[src/rtl/alu_pkg.sv]
// alu_pkg: shared function codes, FSM encoding and default width for the 64-bit ALU responder.
package alu_pkg;
  localparam int ALU_WIDTH = 64;
  localparam logic [1:0] ALU_ADD = 2'b00;
  localparam logic [1:0] ALU_SUB = 2'b01;
  localparam logic [1:0] ALU_AND = 2'b10;
  localparam logic [1:0] ALU_XOR = 2'b11;
  localparam logic [1:0] S_IDLE = 2'b00;
  localparam logic [1:0] S_EXEC = 2'b01;
  localparam logic [1:0] S_RESP = 2'b10;
endpackage

[src/rtl/alu_core64.sv]
// alu_core64: combinational add/sub/and/xor with Y86-style OF/ZF/SF flags.
module alu_core64
  import alu_pkg::*;
#(
  parameter int W = ALU_WIDTH
) (
  input  logic [W-1:0] a,
  input  logic [W-1:0] b,
  input  logic [1:0]   fn,
  output logic [W-1:0] y,
  output logic         of,
  output logic         zf,
  output logic         sf
);
  logic [W-1:0] sum, diff;
  assign sum  = a + b;
  assign diff = a - b;
  assign y  = fn == ALU_ADD ? sum :
              fn == ALU_SUB ? diff :
              fn == ALU_AND ? (a & b) : (a ^ b);
  // overflow only when the result sign disagrees with what same/opposite-signed operands allow
  assign of = fn == ALU_ADD ? (a[W-1] == b[W-1]) && (sum[W-1] != a[W-1]) :
              fn == ALU_SUB ? (a[W-1] != b[W-1]) && (diff[W-1] != a[W-1]) : 1'b0;
  assign zf = y == '0;
  assign sf = y[W-1];
endmodule

[src/rtl/alu_resp64.sv]
// alu_resp64: registered ALU responder; captures a request, computes one cycle later,
// holds the result until the consumer accepts it, then latches the condition codes.
module alu_resp64 #(
  parameter int WIDTH = alu_pkg::ALU_WIDTH
) (
  input  logic             clk,
  input  logic             rst,
  input  logic             req_valid,
  output logic             req_ready,
  input  logic [WIDTH-1:0] in1,
  input  logic [WIDTH-1:0] in2,
  input  logic [1:0]       alu_fn,
  output logic             rsp_valid,
  input  logic             rsp_ready,
  output logic [WIDTH-1:0] out,
  output logic             OF_FLAG,
  output logic             ZF_FLAG,
  output logic             SF_FLAG,
  output logic [2:0]       cc
);
  import alu_pkg::*;
  logic [1:0]       state;
  logic [WIDTH-1:0] a_q, b_q, y;
  logic [1:0]       fn_q;
  logic             of, zf, sf;
  alu_core64 #(.W(WIDTH)) u_core (
    .a(a_q), .b(b_q), .fn(fn_q), .y(y), .of(of), .zf(zf), .sf(sf)
  );
  assign req_ready = state == S_IDLE && !rst;
  assign rsp_valid = state == S_RESP;
  always_ff @(posedge clk or posedge rst) begin
    if (rst) begin
      state   <= S_IDLE;
      a_q     <= '0;
      b_q     <= '0;
      fn_q    <= ALU_ADD;
      out     <= '0;
      OF_FLAG <= 1'b0;
      ZF_FLAG <= 1'b0;
      SF_FLAG <= 1'b0;
      cc      <= 3'b000;
    end else if (state == S_IDLE) begin
      if (req_valid) begin
        a_q   <= in1;
        b_q   <= in2;
        fn_q  <= alu_fn;
        state <= S_EXEC;
      end
    end else if (state == S_EXEC) begin
      out     <= y;
      OF_FLAG <= of;
      ZF_FLAG <= zf;
      SF_FLAG <= sf;
      state   <= S_RESP;
    end else if (state == S_RESP) begin
      if (rsp_ready) begin
        cc    <= {ZF_FLAG, SF_FLAG, OF_FLAG};
        state <= S_IDLE;
      end
    end else begin
      state <= S_IDLE;
    end
  end
endmodule

[config.mk]
export PLATFORM = asap7
export DESIGN_NAME = alu_resp64
export DESIGN_NICKNAME = d
export VERILOG_FILES = /design/src/rtl/alu_pkg.sv /design/src/rtl/alu_core64.sv /design/src/rtl/alu_resp64.sv
export SDC_FILE = /design/constraint.sdc
export NUM_CORES = 1
export LEC_CHECK = 0
export BUFFER_PORTS_ARGS = -buffer_cell BUFx2_ASAP7_75t_R
export CAP_MARGIN = 20
export CORE_MARGIN = 1
export CORE_UTILIZATION = 40
export CORNER = TC
export DETAILED_ROUTE_END_ITERATION = 8
export PLACE_DENSITY = 0.57
export SLEW_MARGIN = 20
export SYNTH_ARGS = -nofsm -noshare
export SYNTH_HDL_FRONTEND = slang
export SYNTH_SLANG_ARGS = --single-unit
[constraint.sdc]
# times in ps, capacitances in fF
create_clock -name clk -period 2670 [get_ports clk]
set_input_delay 400.5 -clock clk [delete_from_list [all_inputs] [get_ports clk]]
set_output_delay 400.5 -clock clk [all_outputs]
set_load 1 [all_outputs]
Word level (Yosys, flattened, before mapping) --
Cells that the tools add are included.
Cells by class: $add $sub $neg 2, equality and inequality tests 10, multiplexer cells 10, bitwise operators 4, reduce and logical (&&, ||, !) cells 11
Operators by type and width (count):
- 64-bit 2-to-1 mux | 3
- 64-bit adder | 1
- 64-bit AND | 1
- 64-bit logical NOT | 1
- 64-bit subtractor | 1
- 64-bit XOR | 1
- 2-bit 2-to-1 mux | 5
- 2-bit AND reduction | 3
- 2-bit by 1-bit == test with 1-bit output (second input constant) | 2
- 2-bit == test (second input constant) | 2
- 2-bit logical NOT | 2
- 4-bit by 1-bit != test with 1-bit output (second input constant) | 1
- 4-bit AND reduction | 1
- 1-bit logical AND | 3
- 1-bit != test | 3
- 1-bit 2-to-1 mux | 2
- 2-bit != test (second input constant) | 1
- 1-bit NOT | 2
- 1-bit == test | 1
- 1-bit logical NOT | 1
Word-level totals: register bits after elaboration 202, bits of input ports 134, output and inout port bits 72, logic and storage cells 46

Depth between registers and ports, before layout --
Gate-level depths: netlist (run 1).
depth after elaboration 5, gate-level depth with buffers 17, depth with buffers taken out 17

Modules after synthesis --
A second synthesis (run 1) with hierarchy kept.
Unflattened totals: cells, all modules 2818, area, all modules 332.716 µm²
By module, submodules not included:
- alu_core64 | times used 1, cells an instance 1954, area an instance 202.472 µm², seq. area each 0.000 µm²
- alu_resp64 | times used 1, cells an instance 864, area an instance 130.243 µm², seq. area each 76.574 µm²

Worst setup path after synthesis (run 1) --
No wires, ideal clock.
kind input to output, start point input rst, end point output req_ready, data arrival time 1093.5 ps, path slack 1176.0 ps, stages 2, path buffers 0, cells stage by stage INVx1 -> AND3x1
On the way: longest elaborated chain between the ends 2
Ends and longest elaborated chain:
- from (decl) | line alu_resp64.sv:7 | input logic rst,
- 1-bit logical NOT (no source line)
- 1-bit logical AND | line alu_resp64.sv:29 | assign req_ready = state == S_IDLE && !rst;
- to (decl) | line alu_resp64.sv:9 | output logic req_ready,
Every way passes these cells.

Worst setup path in the final report (run 1) --
Same ends and word-level chain as after synthesis.

==> summary.md, run 1 <==
| Metric | Value |
|---|---|
| Crit path DAT | 487 ps |
| M2 usage | 28.1% |
| Post-CTS setup buffer count | 0 |
| Fillcell total | 4212 |
| Initial Util | 40.2% |
| Adder-cell share of the synthesized area | 3.04% |
| Yosys top cell area share | 24.4% |
| Vias per cell | 8.33 |
| Crit. End Element | output pin |
| First-pass GRT wire length | 13.6 mm |
| Post-Syn Area | 312 sq um |
| Status | finished clean |
| Worst path required time | 2270 ps |
| Simple-gate area share of the yosys netlist | 27.6% |
| Dpl hpwl | 7.34 mm |
| Hold buffers post-CTS | 0 |
| Post-CTS resize count | 0 |
| Crit path largest cell delay | 28 ps |
| Synth warn | 1 |
| Fraction of layout cells with a size suffix above 1 | 42.5% |
| Die area | 895 sq um |
| Crit path top cell by count | BUFx2 |
| Antenna viol nets, final | 0 |
| Cells after synthesis | 2585 |
| Synthesis-to-finish area growth | 8.44% |
| Final setup fails | 0 |
| Sequential fraction of the synthesis area | 24.4% |
| Row cnt | 103 |
| # IOs | 206 |
| Post-Route WL | 9.40 mm |
| Critical path class | in2out |
| Fin Clk Skew | 8.02 ps |
| RD Place Congestion | 0.638 |
| M4 Track Usage GR | 2.59% |
| Cts bufs inserted | 15 |
| # Max-Cap Violations | 0 |
| Grt peak-use layer | M2 |
| Die X | 29.9 um |
| Core area | 775 sq um |
| Startpoint Class | input port |
| Final Max Tran Viols | 0 |
| Chip Height | 29.9 um |
| IO Port Bufs | 205 |
| Clk slew on worst S/H paths | 15 ps |
| Peak Freq | 1.13 GHz |
| Slowest-stage cell, CP | AND3x1 |
| First-pass iteration count of the detailed router | 4 |
| Grt total ovfl | 0 |
| GRT M3 Usage | 26.1% |
| Avg WL per Cell | 3.00 um |
| Largest cells by area after synthesis | DFFASRHQNx1, OA21x2, AO21x1, NAND2x1, OR2x2 |
| Worst-margin pin slew | 250 ps |
| CTS Buffer Depth | 3 |
| TritonCTS clock tree | done |
| Final period util | 33.3% |
| Largest net degree at the start of global routing | 93 |
| Clock Tree Root | BUFx8 |
| Yosys reg bits | 201 |
| Library cells used by synthesis | 51 |
| CTS Sinks | 201 |
| Dominant cell type by area after synthesis | DFFASRHQNx1 |
| Clock Latency Late Sink | 88 ps |
| Hold Fails Final Rpt | 0 |
| Final setup TNS | 0 ps |
| CP Max Fanout | 5 |
| Total number of vias | 26.1k |
| Cell Chain, Critical Path | BUFx2 > INVx4 > AND3x1 > BUFx2 |
| Worst Hold Class | reg2reg |
| Post-synthesis compound-gate area fraction | 29.5% |
| CTS HTree Levels | 1 |
| Post-synthesis xor/xnor area fraction | 8.55% |
| Diodes inserted | 0 |
| Largest family of logic cells by synthesized area | compound AO/OA/AOI/OAI gates |
| Initial drt markers | 565 |
| DRC | 0 |
| Syn_area_per_cell | 0.121 sq um |
| Total track usage | 12.2% |
| Top FF cell, synth | DFFASRHQNx1 |
| Slew headroom | 21.9% |
| Number of global-route vias before repair | 22.3k |
| NumNets Final | 3003 |
| Unrepaired setup endpoints after global routing | false |
| Post-layout minimum cycle time | 888 ps |
| Async SR Flop Fraction | 100% |
## logic make-up (layout without fill, tap and decap cells)
| group | after synthesis | after routing |
|---|---|---|
| xor gates and xnor gates | 165 | 165 |
| AOI/OAI and AO/OA | 841 | 841 |
| adders and majority gates | 71 | 71 |
| and+or+nand+nor | 933 | 933 |
| DFF | 201 | 201 |
| other | 1 | 201 |
| buffers and inverters | 373 | 461 |
## cells in the final DEF (no fill, tap or decap), drive strengths merged, types with 36 or more instances in the layout
cell type | netlist | layout
AND2 | 176 | 176
AND3 | 86 | 86
AND4 | 47 | 47
AO21 | 227 | 227
AOI21 | 51 | 51
BUF | 158 | 240
DFFASRHQN | 201 | 201
INV | 215 | 221
MAJ | 69 | 69
NAND2 | 202 | 202
NOR2 | 72 | 72
OA21 | 283 | 283
OA211 | 71 | 71
OAI21 | 70 | 70
OR2 | 185 | 185
OR3 | 79 | 79
OR4 | 36 | 36
TIEHI | 1 | 201
XNOR2 | 107 | 107
XOR2 | 58 | 58
## cell usage after synthesis, types with 2 or more instances
library cell and count:
NAND2x1 202, MAJx2 69, OR4x1 35, AO221x1 20, BUFx2 141, OR5x1 12, BUFx6f 3, BUFx3 12
AO21x1 226, XOR2x2 58, XNOR2x2 94, AO32x1 30, NAND3x1 19, AND4x1 46, AOI211x1 11, DFFASRHQNx1 201
AND5x1 6, OA221x2 2, AO22x1 25, AND2x2 175, OAI21x1 70, FAx1 2, OR2x2 184, AO222x2 6
NOR3x1 12, OA211x2 71, BUFx4f 2, OA22x2 12, NOR2x1 72, AOI22x1 11, OAI22x1 5, AO31x2 2
AO211x2 4, XNOR2x1 13, OR3x1 79, AOI221x1 8, INVx1 214, AOI21x1 51, OA21x2 283, AND3x1 86
## flip-flops by register name, indices dropped and copies added, names as in the netlist
| signal | count |
|---|---|
| state | 2 |
| cc | 3 |
| fn_q | 2 |
| ZF_FLAG | 1 |
| a_q | 64 |
| OF_FLAG | 1 |
| b_q | 64 |
| out | 64 |
## final timing paths
kind | from | to | slack (ps) | depth (start not counted)
max | rst | req_ready | 1782 | 4
min | ZF_FLAG | ZF_FLAG | 63 | 1
max reg2reg | fn_q[1] | ZF_FLAG | 1831 | 16
min reg2reg | ZF_FLAG | ZF_FLAG | 63 | 1
max in group asynchronous | rst | a_q[12] | 2115 | 4
min in group asynchronous | rst | b_q[51] | 317 | 2
## metrics by stage
step                      std cells  util [%]  hold WS (ps)  area (sq um)  setup slack (ps)
after floorplan                2785         -          60.0           320              1176
after global placement         3108      42.9          64.7           333              1782
after detailed placement       3108      42.9          64.7           333              1783
after CTS                      3131      43.6          64.3           338              1782
after global routing           3131      43.6          65.8           338              1778
final                          3131      43.6          62.9           338              1782
## cell type report
cell class              count  area, sq um  area share [%]
multi-input cells        2010          214            63.3
flip-flops and latches    201         76.2            22.5
repair buffers            223         16.8            4.96
inverters                 215         9.52            2.82
tie cells                 201         8.79            2.60
well taps                 258         7.52            2.23
clock buffers              17         4.62            1.37
clock inverters             6        0.569           0.168
## critical path, delay by kind of cell
family / cells / cell delay [ps]
buf+inv: 3 / 54
simple gates: 1 / 28
## metal layers
metal  vias to the layer above  wire [um]
M5                           8        276
M1                        9341          -
M2                       14800       3470
M7                           -          0
M4                         222        899
M6                           0          5
M3                        1749       4750
Power of run 1 is left out: the tool's default activity adds up to more than one toggle a clock period on the data nets, which glitch-free logic cannot reach.
==> run 2: changes to the inputs <==
==> constraint.sdc (replaced) <==
# times in ps, capacitances in fF
create_clock -name clk -period 875 [get_ports clk]
set_input_delay 131.25 -clock clk [delete_from_list [all_inputs] [get_ports clk]]
set_output_delay 131.25 -clock clk [all_outputs]
set_load 1 [all_outputs]
==> run 2 against run 1 <==
  * Via count is 0.39% lower
  * Cell count is 0.16% higher
  * Count of clock-buffer cells in the layout is 1 higher
  * First-iteration DRC count is 6.4% lower
==> summary.md, run 2 (synthesis results as in run 1) <==
| Metric | Value |
|---|---|
| Chip Height | 29.9 um (unchanged) |
| NumNets Final | 3005 (+0.067%) |
| First-pass GRT wire length | 13.7 mm (+0.70%) |
| Fraction of layout cells with a size suffix above 1 | 42.6% (+0.10 points) |
| Peak Freq | 1.35 GHz |
| First-pass iteration count of the detailed router | 4 (unchanged) |
| CTS Buffer Depth | 3 (unchanged) |
| Cts bufs inserted | 15 (unchanged) |
| Final period util | 84.4% |
| Fin Clk Skew | 8.42 ps (+0.400 ps) |
| Clock Tree Root | BUFx8 |
| Final setup fails | 0 (unchanged) |
| Total track usage | 12.2% (+0.072 points) |
| Largest net degree at the start of global routing | 99 (+6.5%) |
| Core area | 775 sq um (unchanged) |
| Avg WL per Cell | 3.00 um (about the same) |
| Critical path class | reg2reg |
| Initial drt markers | 529 (-6.4%) |
| # Max-Cap Violations | 0 (unchanged) |
| Clock Latency Late Sink | 90 ps (+2 ps) |
| Number of global-route vias before repair | 22.7k (+1.8%) |
| # IOs | 206 (unchanged) |
| Synthesis-to-finish area growth | 8.80% |
| Unrepaired setup endpoints after global routing | false |
| DRC | 0 (unchanged) |
| Antenna viol nets, final | 0 (unchanged) |
| Final setup TNS | 0 ps (unchanged) |
| Post-CTS setup buffer count | 0 (unchanged) |
| R2R setup slack | 136 ps (-1695 ps) |
| Total number of vias | 26.0k (-0.39%) |
| Final Max Tran Viols | 0 (unchanged) |
| Post-Layout Cell Count | 3136 (+0.16%) |
| Worst Hold Class | in2async |
| Commonest non-fill, non-tap cell in the layout | OA21x2 |
| Slew headroom | 28.5% (+6.6 points) |
| Crit path DAT | 801 ps (+313 ps) |
| Grt total ovfl | 0 (unchanged) |
| Post-Route WL | 9.41 mm (+0.18%) |
| Dpl hpwl | 7.44 mm (+1.3%) |
| Diodes inserted | 0 (unchanged) |
| Die area | 895 sq um (unchanged) |
| Post-CTS resize count | 0 (unchanged) |
| Worst path required time | 937 ps (-1332 ps) |
| Worst-margin pin slew | 229 ps (-21.3 ps) |
| Clk slew on worst S/H paths | 17 ps (+2 ps) |
| RD Place Congestion | 0.645 (+1.1%) |
| Top flop regs | a_q: 64 flops, b_q: 64 flops, out: 64 flops |
| CP Max Fanout | 7 (+2) |
| CTS HTree Levels | 1 (unchanged) |
| Cell count after placement | 3109 (+0.032%) |
| Post-layout minimum cycle time | 739 ps |
| Die X | 29.9 um (unchanged) |
| Hold Fails Final Rpt | 0 (unchanged) |
| IO Port Bufs | 205 (unchanged) |
| Status | finished clean |
| Commonest cells after routing, fill and taps aside | OA21x2, AO21x1, INVx1 |
| Vias per cell | 8.28 (-0.55%) |
| Hold buffers post-CTS | 0 (unchanged) |
| TritonCTS clock tree | done |
| Initial Util | 40.2% (unchanged) |
| CTS Sinks | 201 (unchanged) |
| Startpoint Class | flip-flop |
| Crit. End Element | flip-flop |
| Row cnt | 103 (unchanged) |
## run 2: through the flow
stage                     setup WS (ps)  cell area (sq um)  hold WS, ps  utilization, %
after floorplan                     194                320         60.0               -
after detailed placement            152                333         67.4            43.0
after global routing                122                339         52.0            43.8
final                               136                339         54.0            43.8
after CTS                           148                339         49.2            43.7
after global placement              162                333         65.2            43.0
## run 2: routing by layer
layer | GRT usage, % | wire length (um)
M2 | 28.7 | 3550
M3 | 26.2 | 4770
M4 | 2.00 | 827
M5 | 2.24 | 272
M6 | 0 | 0
M7 | 0 | 0
## run 2: area by class of cell
class | count | area (sq um)
fill | 4182 | 436
multi-input combinational | 2010 | 214
sequential | 201 | 76.2
timing repair buffer | 225 | 17.3
inverter | 215 | 9.54
tie | 201 | 8.79
tap | 258 | 7.52
clock buffer | 18 | 4.69
clock inverter | 8 | 1.05
## run 2: critical path, stage by stage (launching register included)
cell and delay (ps):
DFFASRHQNx1 77, INVx1 44, FAx1 45, MAJx2 39
MAJx2 42, XNOR2x1 27, AO21x1 21, AO32x1 31
AO222x2 42, OR4x1 40, OR4x1 40, AO211x2 25
OR4x1 36, OR5x1 46, OR5x1 51, OR4x1 43
OR5x1 50, OAI21x1 10
## run 2: final timing paths
kind,start,endpoint,cells after the start
max,b_q[1],ZF_FLAG,17
min,rst,b_q[51],2
max reg2reg,b_q[1],ZF_FLAG,17
min reg2reg,OF_FLAG,OF_FLAG,1
max in group asynchronous,rst,a_q[11],4
min in group clk,in2[43],b_q[43],2
Power of run 2 is left out for the same reason.
==> run 3: changes to the inputs <==
==> constraint.sdc (replaced) <==
# times in ps, capacitances in fF
create_clock -name clk -period 770 [get_ports clk]
set_input_delay 115.5 -clock clk [delete_from_list [all_inputs] [get_ports clk]]
set_output_delay 115.5 -clock clk [all_outputs]
set_load 1 [all_outputs]
==> run 3 against run 2 <==
  * First-iteration DRC count grew 14%
  * Sequential cell count is the same
  * Die area is the same
  * Global-route usage shrank 0.071 points
  * Register-to-register slack lost 99 ps
==> summary.md, run 3 (synthesis results as in run 1) <==
| Metric | Value |
|---|---|
| CTS Sinks | 201 (unchanged) |
| Worst-margin pin slew | 259 ps (+30.0 ps) |
| # Max-Cap Violations | 0 (unchanged) |
| Top flop regs | a_q: 64 flops, b_q: 64 flops, out: 64 flops |
| Post-CTS setup buffer count | 0 (unchanged) |
| Fillcell total | 4179 (-0.072%) |
| Commonest cells after routing, fill and taps aside | OA21x2, AO21x1, INVx1 |
| Cts bufs inserted | 15 (unchanged) |
| Initial Util | 40.2% (unchanged) |
| Die area | 895 sq um (unchanged) |
| Fraction of layout cells with a size suffix above 1 | 42.6% (about the same) |
| Worst Hold Class | in2async |
| First-pass GRT wire length | 13.6 mm (-0.42%) |
| Dpl hpwl | 7.43 mm (-0.11%) |
| Core area | 775 sq um (unchanged) |
| TritonCTS clock tree | done |
| Post-route setup slack | 37.7 ps (-98.7 ps) |
| Slew headroom | 19.2% (-9.4 points) |
| Avg WL per Cell | 3.00 um (-0.20%) |
| Die X | 29.9 um (unchanged) |
| Chip Height | 29.9 um (unchanged) |
| CTS HTree Levels | 1 (unchanged) |
| Total track usage | 12.2% (-0.071 points) |
| Final setup TNS | 0 ps (unchanged) |
| NumNets Final | 3007 (+0.067%) |
| Critical path class | reg2reg |
| Largest net degree at the start of global routing | 108 (+9.1%) |
| RD Place Congestion | 0.640 (-0.70%) |
| Crit path DAT | 796 ps (-5 ps) |
| Number of global-route vias before repair | 22.5k (-0.74%) |
| Initial drt markers | 602 (+14%) |
| Final setup fails | 0 (unchanged) |
| CTS Buffer Depth | 3 (unchanged) |
| CP Max Fanout | 7 (unchanged) |
| Worst path required time | 833 ps (-104 ps) |
| WHS | 39.3 ps (-14.7 ps) |
| Unrepaired setup endpoints after global routing | false |
| Area of the multi-input gates | 214 sq um (unchanged) |
| Flip-flop and latch area | 76.2 sq um (unchanged) |
| Hold buffers post-CTS | 0 (unchanged) |
| Antenna viol nets, final | 0 (unchanged) |
| Final period util | 95.1% (+11 points) |
| Crit. End Element | flip-flop |
| Post-Route WL | 9.40 mm (-0.14%) |
| Total number of vias | 26.2k (+0.74%) |
| Diodes inserted | 0 (unchanged) |
| Hold Fails Final Rpt | 0 (unchanged) |
| Row cnt | 103 (unchanged) |
| Status | finished clean |
| DRC | 0 (unchanged) |
| Startpoint Class | flip-flop |
| Vias per cell | 8.34 (+0.67%) |
| Peak Freq | 1.37 GHz (+0.86%) |
| Clock Tree Root | BUFx8 |
| Post-CTS resize count | 0 (unchanged) |
| Synthesis-to-finish area growth | 8.82% (about the same) |
| Clk slew on worst S/H paths | 17 ps (about the same) |
| Grt total ovfl | 0 (unchanged) |
| Commonest non-fill, non-tap cell in the layout | OA21x2 |
| IO Port Bufs | 205 (unchanged) |
| Fin Clk Skew | 9.58 ps (+1.17 ps) |
| # IOs | 206 (unchanged) |
| Clock Latency Late Sink | 89 ps (about the same) |
| Post-layout minimum cycle time | 732 ps (-6.27 ps) |
| Placement Setup Slack | 52.1 ps (-100 ps) |
| First-pass iteration count of the detailed router | 6 (+2) |
| Final Max Tran Viols | 0 (unchanged) |
run 3: cell count changes in the layout (fill, tap and decap cells not counted), sizes merged:
cell,previous run,this run
BUF,243,245
run 3: final cells by class:
class | instances | area share [%]
repair buffers | 227 | 5.11
clock inverters | 8 | 0.314
well taps | 258 | 2.22
inverters | 215 | 2.81
flip-flops and latches | 201 | 22.5
tie cells | 201 | 2.59
multi-input cells | 2010 | 63.1
clock buffers | 18 | 1.38
run 3: critical path, cell delays in order, from the launching register on:
cell and delay (ps):
DFFASRHQNx1 77, INVx1 44, FAx1 43, MAJx2 39, MAJx2 41, XNOR2x1 27
AO21x1 22, AO32x1 30, AO222x2 41, OR4x1 40, OR4x1 42, AO211x2 25
OR4x1 37, OR5x1 46, OR5x1 51, OR4x1 43, OR5x1 50, OAI21x1 10
run 3: worst paths after layout:
check | from | endpoint | slack, ps | cells past startpoint
max | b_q[1] | ZF_FLAG | 38 | 17
min | rst | b_q[50] | 39 | 2
max reg2reg | b_q[1] | ZF_FLAG | 38 | 17
min reg2reg | OF_FLAG | OF_FLAG | 65 | 1
max in group asynchronous | rst | a_q[9] | 567 | 3
min in group clk | in2[63] | b_q[63] | 49 | 2
run 3: through the flow:
step / util [%] / area, sq um / std cells
2_1_floorplan: - / 320 / 2785
3_5_place_dp: 43.0 / 333 / 3112
3_3_place_gp: 43.0 / 333 / 3112
5_1_grt: 43.8 / 339 / 3138
6_report: 43.8 / 339 / 3138
4_1_cts: 43.8 / 339 / 3138
run 3: layer usage:
layer	vias up	GRT usage, %	wire length (um)
M1	9349	-	-
M2	14900	28.7	3580
M5	0	2.02	266
M3	1702	26.3	4760
M6	0	0	0
M7	-	0	0
M4	203	1.73	787
Power of run 3 is left out for the same reason.
